<file path="src/rtl/bfs_dc_resp.sv">
// BFS node-fetch responder: queues node addresses, reads each header, marks unvisited
// nodes, fetches their neighbor beats and streams whole frames back to the core.
module bfs_dc_resp #(
  parameter int RQ_DEPTH = 4,
  parameter int RB_DEPTH = 16
) (
  input  logic        clk,
  input  logic        rst_n,
  input  logic        bfs_dc_req,
  input  logic [31:0] bfs_dc_addr,
  output logic        dc_ready,
  output logic        dc_rbuf_empty,
  output logic        dc_rvalid,
  output logic        dc_fs,
  output logic [63:0] dc_rdata,
  output logic        mem_req,
  output logic        mem_we,
  output logic [31:0] mem_addr,
  output logic [63:0] mem_wdata,
  input  logic        mem_ready,
  input  logic        mem_rvalid,
  input  logic [63:0] mem_rdata,
  input  logic        rob_flush
);
  localparam int QW = (RQ_DEPTH > 1) ? $clog2(RQ_DEPTH) : 1;
  localparam int QC = $clog2(RQ_DEPTH + 1);
  localparam int BW = $clog2(RB_DEPTH);
  localparam int BC = $clog2(RB_DEPTH + 1);
  localparam logic [BC-1:0] OCC_MAX = BC'(RB_DEPTH - 9);

  typedef enum logic [2:0] {IDLE, HDR_RD, HDR_WAIT, MARK_WR, NB_RD, NB_WAIT, DRAIN} state_t;

  state_t        state_q;
  logic [31:0]   a_q;
  logic [3:0]    nb_left_q;
  logic          mem_req_q, mem_we_q;
  logic [31:0]   mem_addr_q;
  logic [63:0]   mem_wdata_q;

  logic [31:0]   rq_mem [RQ_DEPTH];
  logic [QW-1:0] rq_wp_q, rq_rp_q;
  logic [QC-1:0] rq_cnt_q;

  // Each entry holds {first-beat flag, data}.
  logic [64:0]   rb_mem [RB_DEPTH];
  logic [BW-1:0] rb_wp_q, rb_rp_q;
  logic [BC-1:0] cmt_cnt_q, stg_cnt_q, occ;
  logic          rvalid_q, fs_q;
  logic [63:0]   rdata_q;

  logic rq_push, start, need_mark, waiting, stage_we, commit, out_pop, rd_acc;
  logic [3:0] nb_total;

  function automatic logic [QW-1:0] q_inc(input logic [QW-1:0] p);
    return (p == QW'(RQ_DEPTH - 1)) ? '0 : p + QW'(1);
  endfunction

  function automatic logic [BW-1:0] b_inc(input logic [BW-1:0] p);
    return (p == BW'(RB_DEPTH - 1)) ? '0 : p + BW'(1);
  endfunction

  assign occ       = cmt_cnt_q + stg_cnt_q;
  assign dc_ready  = (rq_cnt_q != QC'(RQ_DEPTH)) && !rob_flush;
  assign rq_push   = bfs_dc_req && dc_ready;
  // A node is only started when its largest possible frame (9 beats) is guaranteed room.
  assign start     = (state_q == IDLE) && (rq_cnt_q != '0) && (occ <= OCC_MAX) && !rob_flush;
  assign need_mark = !mem_rdata[0] && (mem_rdata[35:32] != 4'd0);
  assign nb_total  = 4'(({1'b0, mem_rdata[35:32]} + 5'd1) >> 1);
  assign waiting   = (state_q == HDR_WAIT) || (state_q == NB_WAIT) || (state_q == DRAIN);
  assign stage_we  = !rob_flush && mem_rvalid && ((state_q == HDR_WAIT) || (state_q == NB_WAIT));
  assign commit    = stage_we && ((state_q == HDR_WAIT) ? !need_mark : (nb_left_q == 4'd1));
  assign out_pop   = !rob_flush && (cmt_cnt_q != '0);
  assign rd_acc    = mem_req_q && mem_ready && !mem_we_q;

  assign dc_rbuf_empty = (rq_cnt_q == '0) && (state_q == IDLE) && (occ == '0);
  assign dc_rvalid = rvalid_q;
  assign dc_fs     = fs_q;
  assign dc_rdata  = rdata_q;
  assign mem_req   = mem_req_q;
  assign mem_we    = mem_we_q;
  assign mem_addr  = mem_addr_q;
  assign mem_wdata = mem_wdata_q;

  always_ff @(posedge clk) begin
    if (rq_push) rq_mem[rq_wp_q] <= bfs_dc_addr;
    if (stage_we) rb_mem[rb_wp_q] <= {state_q == HDR_WAIT, mem_rdata};
  end

  always_ff @(posedge clk or negedge rst_n) begin
    if (!rst_n) begin
      rq_wp_q  <= '0;
      rq_rp_q  <= '0;
      rq_cnt_q <= '0;
    end else if (rob_flush) begin
      rq_wp_q  <= '0;
      rq_rp_q  <= '0;
      rq_cnt_q <= '0;
    end else begin
      if (rq_push) rq_wp_q <= q_inc(rq_wp_q);
      if (start)   rq_rp_q <= q_inc(rq_rp_q);
      rq_cnt_q <= rq_cnt_q + QC'(rq_push) - QC'(start);
    end
  end

  always_ff @(posedge clk or negedge rst_n) begin
    if (!rst_n) begin
      state_q     <= IDLE;
      a_q         <= '0;
      nb_left_q   <= '0;
      mem_req_q   <= 1'b0;
      mem_we_q    <= 1'b0;
      mem_addr_q  <= '0;
      mem_wdata_q <= '0;
    end else if (rob_flush) begin
      mem_req_q <= 1'b0;
      mem_we_q  <= 1'b0;
      // A read accepted now, or one still in flight, must have its response swallowed.
      state_q   <= (rd_acc || (waiting && !mem_rvalid)) ? DRAIN : IDLE;
    end else begin
      case (state_q)
        IDLE: if (start) begin
          a_q        <= rq_mem[rq_rp_q];
          mem_addr_q <= rq_mem[rq_rp_q];
          mem_req_q  <= 1'b1;
          mem_we_q   <= 1'b0;
          state_q    <= HDR_RD;
        end
        HDR_RD: if (mem_ready) begin
          mem_req_q <= 1'b0;
          state_q   <= HDR_WAIT;
        end
        HDR_WAIT: if (mem_rvalid) begin
          if (need_mark) begin
            nb_left_q   <= nb_total;
            mem_req_q   <= 1'b1;
            mem_we_q    <= 1'b1;
            mem_addr_q  <= a_q;
            mem_wdata_q <= mem_rdata | 64'd1;
            state_q     <= MARK_WR;
          end else begin
            state_q <= IDLE;
          end
        end
        MARK_WR: if (mem_ready) begin
          mem_we_q   <= 1'b0;
          mem_addr_q <= a_q + 32'd8;
          state_q    <= NB_RD;
        end
        NB_RD: if (mem_ready) begin
          mem_req_q <= 1'b0;
          state_q   <= NB_WAIT;
        end
        NB_WAIT: if (mem_rvalid) begin
          if (nb_left_q == 4'd1) begin
            state_q <= IDLE;
          end else begin
            nb_left_q  <= nb_left_q - 4'd1;
            mem_addr_q <= mem_addr_q + 32'd8;
            mem_req_q  <= 1'b1;
            state_q    <= NB_RD;
          end
        end
        DRAIN: if (mem_rvalid) state_q <= IDLE;
        default: state_q <= IDLE;
      endcase
    end
  end

  always_ff @(posedge clk or negedge rst_n) begin
    if (!rst_n) begin
      rb_wp_q   <= '0;
      rb_rp_q   <= '0;
      cmt_cnt_q <= '0;
      stg_cnt_q <= '0;
      rvalid_q  <= 1'b0;
      fs_q      <= 1'b0;
      rdata_q   <= '0;
    end else if (rob_flush) begin
      rb_wp_q   <= '0;
      rb_rp_q   <= '0;
      cmt_cnt_q <= '0;
      stg_cnt_q <= '0;
      rvalid_q  <= 1'b0;
      fs_q      <= 1'b0;
    end else begin
      if (stage_we) rb_wp_q <= b_inc(rb_wp_q);
      if (out_pop) begin
        {fs_q, rdata_q} <= rb_mem[rb_rp_q];
        rb_rp_q         <= b_inc(rb_rp_q);
      end else begin
        fs_q <= 1'b0;
      end
      rvalid_q  <= out_pop;
      cmt_cnt_q <= cmt_cnt_q - BC'(out_pop) + (commit ? stg_cnt_q + BC'(1) : '0);
      stg_cnt_q <= commit ? '0 : stg_cnt_q + BC'(stage_we);
    end
  end
endmodule

</file>
<file path="config.mk">
export PLATFORM = ihp-sg13g2
export DESIGN_NAME = bfs_dc_resp
export DESIGN_NICKNAME = d
export VERILOG_FILES = /design/src/rtl/bfs_dc_resp.sv
export SDC_FILE = /design/constraint.sdc
export NUM_CORES = 1
export LEC_CHECK = 0
export ABC_CLOCK_PERIOD_IN_PS = 4050
export BUFFER_PORTS_ARGS = -buffer_cell sg13g2_buf_4
export CAP_MARGIN = 20
export CORE_ASPECT_RATIO = 1.4
export CORE_MARGIN = 20
export CORE_UTILIZATION = 30
export DETAILED_ROUTE_END_ITERATION = 7
export MAX_ROUTING_LAYER = Metal4
export PLACE_DENSITY = 0.48
export SLEW_MARGIN = 20
export SYNTH_ARGS = -nofsm -noshare
export SYNTH_HDL_FRONTEND = slang
export SYNTH_SLANG_ARGS = --single-unit
</file>
<file path="constraint.sdc">
create_clock -name clk -period 4.05 [get_ports clk]
set_input_delay 0.6075 -clock clk [delete_from_list [all_inputs] [get_ports clk]]
set_output_delay 0.6075 -clock clk [all_outputs]
set_load 0.03 [all_outputs]
</file>
* After elaboration in Yosys (flattened, before gate mapping) *
Memory sizes are Yosys's and may differ from the RTL's.
Index checks and enable logic that the tools add are counted.
W data, S select, Z words.

word-level totals
  flip-flop bits (word level) = 228
  bits in writable memories = 1168
  bits of input ports = 102
  output and inout bits = 166
  memories = 2

operators by class
  add/subtract/negate cells = 15
  order comparisons = 1
  equality and inequality tests = 28
  mux-type cells = 60
  bitwise logic cells = 1
  reduce and logical (&&, ||, !) cells = 46

memories
  name    depth  bits a word  read ports  clocked after memory_dff  write ports  RTL line  RTL
  rb_mem  16     65           1           0                         1            45        logic [64:0] rb_mem [RB_DEPTH];
  rq_mem  4      32           1           0                         1            40        logic [31:0] rq_mem [RQ_DEPTH];

operator list
  cell                     number
  $mux W32                 6
  $pmux W32 S4             1
  $add A32 B4 Y32 const B  2
  $mux W4                  10
  $mux W3                  11
  $ne A3 B3 Y1 const B     10
  $pmux W3 S7              1
  $mux W5                  4
  $mux W1                  17
  $logic_and A1 B1 Y1      15
  $mux W2                  7
  $reduce_and A7 Y1        2
  $ne A2 B2 Y1 const B     6
  $reduce_bool A4 Y1       3
  $add A5 B5 Y5            2
  $reduce_bool A2 Y1       5
  $reduce_bool A5 Y1       2
  $eq A3 B3 Y1 const B     3
  $add A4 B1 Y4 const B    2
  $eq A4 B4 Y1 const B     2
  $pmux W4 S2              1
  $reduce_and A8 Y1        1
  $eq A3 B2 Y1 const B     2
  $logic_not A3 Y1         2
  26 further kinds         34

* Logic depth before layout (Yosys ltp) *
Gate-level depths: netlist of run 1.

  depth in word-level cells = 8
  depth in mapped cells = 14

* Worst setup path after synthesis of run 1 *
OpenSTA, ideal clock, no wires.

  path kind = input port to flip-flop
  start = input rob_flush
  end = memory rq_mem[0][10]
  setup time = 0.118 ns
  arrival = 1.840 ns
  setup slack = 2.092 ns
  stages = 9
  buffers on the path = 4
  cells stage by stage = buf_2 a21oi_1 and2_1 buf_1 nor2b_1 nand2b_1 buf_1 buf_2 mux2_1

on the way
  cells in the longest elaborated chain, start to end = 5

ends and longest elaborated chain
  what                           RTL line  RTL
  start, declared                23        input logic rob_flush
  $logic_not A1 Y1               63        assign dc_ready = (rq_cnt_q != QC'(RQ_DEPTH)) && !rob_flush;
  $logic_and A1 B1 Y1            63
  via dc_ready                   11        output logic dc_ready,
  $logic_and A1 B1 Y1            64        assign rq_push = bfs_dc_req && dc_ready;
  $mux W1                        85        if (rq_push) rq_mem[rq_wp_q] <= bfs_dc_addr;
  $mux W1 (implied by the code)  85
  end, declared                  40

The timed path passes the listed nets, and every way through them passes these cells.

* Worst setup path after layout of run 1 *
  start = register state_q[1]
  end = register mem_addr_q[16], in the netlist mem_addr[16]

on the way
  cells in the longest elaborated chain, start to end = 6

ends and longest elaborated chain
  what                                RTL line  RTL
  start, declared                     33        state_t state_q;
  start signal, assigned              118       state_q <= (rd_acc || (waiting && !mem_rvalid)) ? DRAIN : IDLE;
  $logic_not A3 Y1                    66, 120
  $logic_and A1 B1 Y1 (3 in series)   66        assign start = (state_q == IDLE) && (rq_cnt_q != '0) && (occ <= OCC_MAX) && !rob_flush;
  $ne A2 B2 Y1 (no source line)       --
  $reduce_and A8 Y1 (no source line)  --
  end signal, assigned                123       mem_addr_q <= rq_mem[rq_rp_q];
  end signal, assigned                137       mem_addr_q <= a_q;
  end signal, assigned                146       mem_addr_q <= a_q + 32'd8;
  end, declared                       37        logic [31:0] mem_addr_q;

Several ways; a longest one is shown, not always the timed one.
A chain may end at the register's enable or synchronous reset.

==> results_dict.tcl, run 1 <==
set metrics [dict create \
    hp-class "reg2reg" \
    final_cells 6130 \
    crit_path_max_fanout 8 \
    cts_buffers 216 \
    tns_ps 0 \
    grt-ovfl-total 0 \
    multi_input_area_mm2 0.04409 \
    n_tap_cell 0 \
    route.metal3.wl_mm 111.3 \
    grt_max_degree 9 \
    status "completed" \
    die_w_um 568.7 \
    hpwl_mm 186.4 \
    worstHoldEndpoint "mem_wdata[0]$_DFFE_PN0P_" \
    p_leak_nw 16560 \
    n_fill_cell 23402 \
    synth_seq_cells 1396 \
    nets 6214 \
    rrSetupSlack_ps 1310 \
    clock_path_buffers 4 \
    critPathArrivalTime_ps 3010 \
    hold_buffers 0 \
    avgSynthCellArea_um2 26.81 \
    syn_inst 4379 \
    cts_tree "built" \
    stdcell_area_mm2 0.1401 \
    diodes 0 \
    fmax_mhz 365.4 \
    hp-start "mem_wdata[0]$_DFFE_PN0P_" \
    drtIter0Drc 1245 \
    p_per_area_mw_per_mm2 315.1 \
    start_util 0.3013 \
    power.total_mw 44.14 \
    worst_pin_slew_ps 837.9 \
    grt_pass1_vias 42350 \
    htreeDepth 5 \
    fin_ws_ps 1313 \
    end_kind "flip-flop" \
    yosysTopAreaCellShare 0.5826 \
    finalSetupViolations 0 \
    synth_ff_type "dfrbpq_1" \
    skew_ps 15.29 \
    die_height_um 780.1 \
    metal4WireLength_mm 1.858 \
    insertion_delay_ps 410 \
    cap_violations 0 \
    cp-start-kind "flip-flop" \
    cts_sinks 1396 \
    reg2reg_from "state_q[1]$_DFFE_PN0P_" \
    path_class "reg2reg" \
    dr.pass1.iters 4 \
    synthToLayoutAreaGrowth_pct 19.32 \
    antenna_left 0 \
    wl_per_cell_um 40.27 \
    seq_area_mm2 0.06839 \
    cp.required_ps 4330 \
    wl_mm 246.9 \
    synthDistinctLibCells 37 \
    place_area_mm2 0.1295 \
    reg2reg_depth 9 \
    syn_area_mm2 0.1174 \
    fin_util 0.3596 \
    clk_pin_slew_ps 30 \
    dpl.cell_count 5894 \
    grt_pass1_wl_mm 356.4 \
    synth_top_cells_by_area "dfrbpq_1, mux2_1, mux4_1" \
    post-cts-setup-buffers 0 \
    yosys_warnings 1 \
    vias 37637 \
    grt_util_all_layers 0.09648 \
    rows 195 \
    drv_fanout 0 \
    grt_setup_unrepaired "false" \
    seq_area_frac_synth 0.5826 \
    drcViolationCount 0 \
    antenna_found_initial 2 \
    whs_path_depth 1 \
    period_share 0.6758 \
    synth_top_area_cell "dfrbpq_1" \
    cts_root_buffer "buf_16" \
    period_minus_slack_ps 2737 \
    pin_count 268 \
    design.die.area_mm2 0.4436 \
    core_mm2 0.3895 \
    final-hold-violation-count 0 \
    r2r_end "mem_addr[16]$_DFFE_PN0P_" \
    dp_slack_ps 1242 \
    final_max_slew_viol_count 0 \
    io_buffer_count 267 \
    relSlewSlack 0.6658 \
    drive_gt1_frac 0.09266 \
    ir_drop_v 0.006238 \
    cts_resized 0 \
    gp_congestion 0.6049 \
    hold_slack_ps 281.6 \
    drt-metal2-wl_mm 133.7 \
    vias_per_cell 6.140 \
]
kinds of logic (layout without fill, tap and decap cells):
family                    Yosys count  after routing  synth area share
AOI/OAI and AO/OA                 298            298           0.02603
xor gates and xnor gates           43             43          0.005317
buffers and inverters             540           1124           0.04178
DFF                              1396           1396            0.5826
muxes                            1706           1706            0.3144
other                               1           1168        0.00006183
and+or+nand+nor                   395            395           0.02985
state kept, by name (all words and copies together), names as in the netlist, 5 cells and up:
name and flops:
a_q 32, cmt_cnt_q 5, dc_rdata 64, mem_addr 32, mem_wdata 64, rb_mem 1040
rq_mem 128, stg_cnt_q 5
worst max-delay path by stage:
stage | start | end | slack (ps) | cells after the start
finish | state_q[1]$_DFFE_PN0P_ | mem_addr[16]$_DFFE_PN0P_ | 1310 | 9
global route | state_q[1]$_DFFE_PN0P_ | mem_addr[16]$_DFFE_PN0P_ | 1120 | 9
CTS | state_q[1]$_DFFE_PN0P_ | mem_addr[16]$_DFFE_PN0P_ | 1330 | 9
detailed placement | mem_rvalid | rb_mem[15][24]$_DFFE_PP_ | 1240 | 8
global placement | mem_rvalid | rb_mem[15][21]$_DFFE_PP_ | 1280 | 8
floorplan | rob_flush | rq_mem[0][10]$_DFFE_PP_ | 2090 | 9
synth_stat cells (all sizes together), types with 10 or more instances:
master / number
mux2: 1408
dfrbpq: 1396
buf: 500
mux4: 298
o21ai: 120
nor2: 99
nand2: 86
a21oi: 69
a22oi: 54
inv: 40
nand2b: 37
nand3: 30
xnor2: 30
a221oi: 28
a21o: 27
nor2b: 24
nand4: 20
nor4: 19
nor3: 18
or2: 17
and2: 14
xor2: 13
nand3b: 10
cell usage in the layout (no fill, tap or decap), types with 10 or more instances in the layout:
cell,n
nand2_1,86
or2_1,17
and2_1,14
tiehi,1168
nand3b_1,10
mux4_1,298
buf_1,522
nor4_1,16
mux2_1,1408
nand3_1,30
a21o_1,27
xnor2_1,30
buf_4,277
nand2b_1,37
a221oi_1,28
a22oi_1,54
nor2_1,98
dfrbpq_1,1396
nor2b_1,24
buf_2,45
nand4_1,20
buf_16,233
a21oi_1,68
o21ai_1,120
inv_1,41
xor2_1,13
nor3_1,16
power by group:
| part | total [mW] | internal (mW) | switching, mW |
|---|---|---|---|
| registers | 22.3 | 21.4 | 0.887 |
| logic | 9.04 | 5.00 | 4.04 |
| clock network | 12.8 | 8.37 | 4.38 |
| total | 44.1 | 34.8 | 9.31 |
critical path: stages, from the launching register on:
cell and delay [ps]:
dfrbpq_1 230, nand3b_1 410, buf_1 280, mux2_1 230, nand4_1 350, nor4_2 520
and2_1 250, nand4_1 140, and4_1 130, o21ai_1 70
cell type report:
class | count | share of cell area
Inverter | 40 | 0.001567
Sequential cell | 1396 | 0.4882
Timing Repair Buffer | 848 | 0.05934
Multi-Input combinational cell | 2442 | 0.3147
Clock buffer | 233 | 0.07545
Clock inverter | 3 | 0.0001295
Tie cell | 1168 | 0.06052
layer usage:
| layer | part of all wire | vias to the layer above | GRT usage |
|---|---|---|---|
| Metal4 | 0.0075 | 0 | 0 |
| Metal2 | 0.54 | 17626 | 0.1692 |
| Metal5 | 0 | - | - |
| Metal1 | - | 19760 | - |
| Metal3 | 0.45 | 251 | 0.1161 |
Power figures use the tool's default switching activity.
==> run 2, diff against run 1 <==
ABC_CLOCK_PERIOD_IN_PS = 2600   (was 4050)
clock period = 2.6 ns   (was 4.05 ns; I/O delays follow)
==> run 2 against run 1 <==
The flow now finishes with violations (max-fanout violations). Sequential cell count unchanged. Setup slack got worse by 1000 ps. Critical path depth fell by 1. Utilization rose by 0.46 points. Hold slack worse by 89 ps. Non-clock buffer count increased by 117. Via count rose by 0.72%. Maximum frequency is 19% higher. Clock skew about the same. Combinational power up 58%.
==> results_dict.tcl, run 2 (synthesized netlist as in run 1, its figures left out) <==
set metrics [dict create \
    hp-start "mem_rdata[53]" \
    io_buffer_count 267 \
    die_height_um 780.1 \
    period_share 0.8818 \
    clock_path_buffers 4 \
    reg2reg_from "state_q[2]$_DFFE_PN0P_" \
    reg2reg_depth 8 \
    post-cts-setup-buffers 0 \
    seqPwrFrac 0.504 \
    tns_ps 0 \
    layout_commonest_cell "mux2_1" \
    drive_gt1_frac 0.1087 \
    drtIter0Drc 1486 \
    finalSetupViolations 0 \
    grt_setup_unrepaired "false" \
    antenna_found_initial 3 \
    cts_buffers 217 \
    p_leak_nw 16450 \
    htreeDepth 5 \
    start_util 0.3013 \
    p_sw_mw 14.63 \
    crit_path_max_fanout 8 \
    period_minus_slack_ps 2293 \
    die_w_um 568.7 \
    fin_ws_ps 307.4 \
    status "complete, but fails checks" \
    n_tap_cell 0 \
    mostFrequentLayoutCells "mux2_1, dfrbpq_1, tiehi" \
    path_class "reg2reg" \
    clock_power_share 0.290 \
    cp.required_ps 2890 \
    swShare 0.2117 \
    whs_path_depth 2 \
    vias_per_cell 6.062 \
    nets 6332 \
    gp_congestion 0.6093 \
    wl_per_cell_um 40.88 \
    reg.largest.list "rb_mem x1040, rq_mem x128" \
    rrSetupSlack_ps 310 \
    grt_pass1_vias 42172 \
    cp-start-kind "flip-flop" \
    drv_fanout 1 \
    drcViolationCount 0 \
    regMostFlops "rb_mem" \
    ir_drop_v 0.007229 \
    cts_root_buffer "buf_16" \
    cap_violations 0 \
    pin_count 268 \
    fmax_mhz 436.2 \
    worstHoldEndpoint "mem_wdata[53]$_DFFE_PN0P_" \
    worst_pin_slew_ps 575.8 \
    n_fill_cell 23423 \
    end_kind "flip-flop" \
    cts_tree "built" \
    synthToLayoutAreaGrowth_pct 20.85 \
    p_per_area_mw_per_mm2 487.1 \
    hp-class "in2reg" \
    critPathArrivalTime_ps 2580 \
    design.die.area_mm2 0.4436 \
    final_max_slew_viol_count 0 \
    vias 37908 \
    violations "max-fanout violations" \
    hpwl_mm 191.9 \
    final-hold-violation-count 0 \
    pwr-share-comb 0.207 \
    largest_register_ffs 1040 \
    dr.pass1.iters 5 \
    r2r_end "rb_mem[7][55]$_DFFE_PP_" \
    clk_pin_slew_ps 30 \
    grt_util_all_layers 0.09970 \
    wl_mm 255.6 \
    antenna_left 0 \
    insertion_delay_ps 410 \
    skew_ps 15.75 \
    grt_pass1_wl_mm 364.9 \
    power.total_mw 69.10 \
    relSlewSlack 0.7704 \
    cts_sinks 1396 \
    rows 195 \
    internal-power_mw 54.45 \
    dp_slack_ps 265.4 \
    grt_max_degree 9 \
    core_mm2 0.3895 \
    grt-ovfl-total 0 \
]
run 2: repair_timing:
action | 4_1_cts | 5_1_grt
hold buffers | 3 | 39
resized for setup | 1 | 0
endpoints found under the setup margin | 1 | 0
hold endpoints to repair | 3 | 89
run 2: how the worst max path moves through the flow:
stage          slack, ps                   start                      end  depth (start not counted)
6_report             310  state_q[2]$_DFFE_PN0P_  rb_mem[7][55]$_DFFE_PP_                          8
5_1_grt               20  stg_cnt_q[0]$_DFF_PN0_            dc_rbuf_empty                          8
4_1_cts              190  stg_cnt_q[0]$_DFF_PN0_            dc_rbuf_empty                          8
3_5_place_dp         270  state_q[2]$_DFFE_PN0P_  rb_mem[7][55]$_DFFE_PP_                          8
3_3_place_gp         290  state_q[2]$_DFFE_PN0P_  rb_mem[7][55]$_DFFE_PP_                          8
2_1_floorplan        860               rob_flush  rq_mem[0][10]$_DFFE_PP_                          9
run 2: metal layers:
metal	wire [um]	vias to the layer above	global-route usage
Metal5	0	-	-
Metal4	1498	0	0.0001098
Metal3	112600	222	0.1176
Metal2	141500	17709	0.1775
Metal1	-	19977	-
run 2: cell type report:
class,count,area (um2),area share
Timing Repair Buffer,965,9999,0.07049
Clock buffer,235,10640,0.07499
Clock inverter,2,12.70,0.00008953
Sequential cell,1396,68390,0.4821
Antenna cell,5,27.22,0.0001919
Tie cell,1168,8477,0.05976
Inverter,40,219.5,0.001548
Multi-Input combinational cell,2442,44100,0.3109
run 2: critical path: stages, from the launching register on:
cell and delay [ps]:
dfrbpq_1 250, nand3b_1 290, buf_1 180, a21oi_2 180
nand3_1 290, nor2b_1 220, buf_2 290, buf_1 260
mux2_1 220
run 2: power by group through the flow:
stage,clock (mW),sequential [mW],combinational [mW]
after detailed placement,0,35.1,14.5
final,20.0,34.8,14.3
after floorplan,0,35.4,9.48
after global routing,21.1,35.1,15.4
after CTS,20.2,34.9,14.5
after global placement,0,35.0,14.5
run 2: through the flow:
step	utilization	hold WS, ps	instance area (um2)	cells
after floorplan	-	262.2	125900	5546
after global placement	0.3350	273.5	130500	5969
after detailed placement	0.3350	280.3	130500	5969
after CTS	0.3625	0.2760	141200	6209
after global routing	0.3641	0.9361	141800	6248
final	0.3642	192.9	141900	6253
==> run 3, diff against run 2 <==
==> constraint.sdc (replaced) <==
create_clock -name clk -period 2.6 [get_ports clk]
set_input_delay 0.39 -clock clk [delete_from_list [all_inputs] [get_ports clk]]
set_output_delay 0.39 -clock clk [all_outputs]
set_load 0.02 [all_outputs]
==> run 3 against run 2 <==
Clock power hardly changed. Largest cell class unchanged. The flow still finishes with violations (max-fanout violations). Final cell count is 0.18% higher. Non-clock buffer count is 8 higher.
==> results_dict.tcl, run 3 (synthesized netlist as in run 1, its figures left out) <==
set metrics [dict create \
    stdcell_area_mm2 0.1419 \
    worst_pin_slew_ps 571.0 \
    relSlewSlack 0.7723 \
    route.metal3.wl_mm 112.6 \
    status "complete, but fails checks" \
    wl_mm 255.6 \
    cts_sinks 1396 \
    largest_register_ffs 1040 \
    mostFrequentLayoutCells "mux2_1, dfrbpq_1, tiehi" \
    startpoint "state_q[2]$_DFFE_PN0P_" \
    design.die.area_mm2 0.4436 \
    final_max_slew_viol_count 0 \
    skew_ps 9.504 \
    cts_buffers 216 \
    layout_commonest_cell "mux2_1" \
    core_mm2 0.3895 \
    final_cells 6264 \
    dr.pass1.iters 4 \
    place_area_mm2 0.1305 \
    grt-ovfl-total 0 \
    crit_path_max_fanout 8 \
    hpwl_mm 192.2 \
    clock_path_buffers 4 \
    io_buffer_count 267 \
    cts_root_buffer "buf_16" \
    finalSetupViolations 0 \
    period_share 0.8904 \
    dpl.cell_count 5969 \
    grt_pass1_vias 42395 \
    hp-class "in2reg" \
    highest_layer "Metal4" \
    nets 6339 \
    rrSetupSlack_ps 280 \
    grt_setup_unrepaired "false" \
    reg2reg_depth 8 \
    pin_count 268 \
    fmax_mhz 431.9 \
    drtIter0Drc 1442 \
    drt-metal2-wl_mm 141.1 \
    drcViolationCount 0 \
    gp_congestion 0.6089 \
    reg2reg_from "state_q[2]$_DFFE_PN0P_" \
    htreeDepth 5 \
    drive_gt1_frac 0.1082 \
    p_per_area_mw_per_mm2 483.2 \
    cap_violations 0 \
    regMostFlops "rb_mem" \
    ir_drop_v 0.006161 \
    cp_common_cell "buf_1" \
    crit_end "rb_mem[7][55]$_DFFE_PP_" \
    n_tap_cell 0 \
    grt_pass1_wl_mm 365.7 \
    hp-start "bfs_dc_addr[22]" \
    path_class "reg2reg" \
    rows 195 \
    cp-start-kind "flip-flop" \
    die_height_um 780.1 \
    tns_ps 0 \
    vias_per_cell 6.062 \
    period_minus_slack_ps 2315 \
    path_buf_inv 3 \
    end_kind "flip-flop" \
    n_fill_cell 23379 \
    violations "max-fanout violations" \
    antenna_left 0 \
    synthToLayoutAreaGrowth_pct 20.92 \
    drv_fanout 2 \
    wl_per_cell_um 40.81 \
    critPathArrivalTime_ps 2600 \
    critPathSlowestCell "nand3b_1" \
    cts_tree "built" \
    vias 37975 \
    metal4WireLength_mm 1.862 \
    cp_top_family "simple AND/OR/NAND/NOR gates" \
    final-hold-violation-count 0 \
    antenna_found_initial 3 \
    insertion_delay_ps 410 \
    grt_max_degree 9 \
    p_leak_nw 16470 \
    cp_slowest_stage_delay_ps 310 \
    cp.depth 8 \
    die_w_um 568.7 \
    r2r_end "rb_mem[7][55]$_DFFE_PP_" \
    reg.largest.list "rb_mem x1040, rq_mem x128" \
    start_util 0.3013 \
    clk_pin_slew_ps 20 \
    grt_util_all_layers 0.09984 \
    cp_cell_sequence "nand3b_1, buf_1, a21oi_2, nand3_1, nor2b_1, buf_2, buf_1, mux2_1" \
    cp.required_ps 2880 \
]
run 3: cell count changes in the layout (fill, tap and decap cells not counted):
| cell | change |
|---|---|
| dlygate4sd3_1 | +8 |
| antennanp | +4 |
| buf_16 | -1 |
| buf_8 | -1 |
| inv_1 | +1 |
run 3: per-stage QoR:
step,setup WS (ps),hold WS [ps],power (mW),util
2_1_floorplan,862.7,262.2,44.46,-
3_3_place_gp,263.3,273.2,49.14,0.3350
5_1_grt,55.92,0.4712,71.04,0.3643
6_report,284.9,192.0,68.58,0.3644
4_1_cts,31.23,0.4942,69.12,0.3621
3_5_place_dp,220.0,280.3,49.17,0.3350
run 3: routing by layer:
| layer | up-vias | GRT usage |
|---|---|---|
| Metal1 | 19992 | - |
| Metal2 | 17744 | 0.1774 |
| Metal3 | 239 | 0.1180 |
| Metal4 | 0 | 0.0002744 |
| Metal5 | - | - |
run 3: power breakdown:
part	internal, mW	switching (mW)	total, mW
Combinational	7.92	5.97	13.9
Clock	13.0	6.84	19.9
Sequential	33.4	1.38	34.8
run 3: how the worst min path moves through the flow:
stage	slack (ps)	to	depth (start not counted)
floorplan	260	rb_mem[12][64]$_DFFE_PP_	2
global placement	270	rb_mem[5][64]$_DFFE_PP_	2
detailed placement	280	mem_wdata[0]$_DFFE_PN0P_	1
CTS	0.5	mem_wdata[60]$_DFFE_PN0P_	2
global route	0.5	rb_mem[10][1]$_DFFE_PP_	2
finish	190	rq_mem[1][22]$_DFFE_PP_	2
run 3: cell type report:
| class | instances | area (um2) | area share |
|---|---|---|---|
| antenna | 9 | 48.99 | 0.0003451 |
| clock buffer | 233 | 10570 | 0.07446 |
| clock inverter | 3 | 18.14 | 0.0001278 |
| inverter | 40 | 219.5 | 0.001547 |
| multi-input combinational | 2442 | 44100 | 0.3107 |
| sequential | 1396 | 68390 | 0.4818 |
| tie | 1168 | 8477 | 0.05972 |
| timing repair buffer | 973 | 10130 | 0.07136 |
run 3: timing repair:
| action | 4_1_cts | 5_1_grt |
|---|---|---|
| endpoints found under the setup margin | 0 | 1 |
| hold buffers | 0 | 50 |
| setup buffers | 0 | 0 |
| endpoints found under the hold margin | 0 | 113 |
| resized for setup | 0 | 1 |
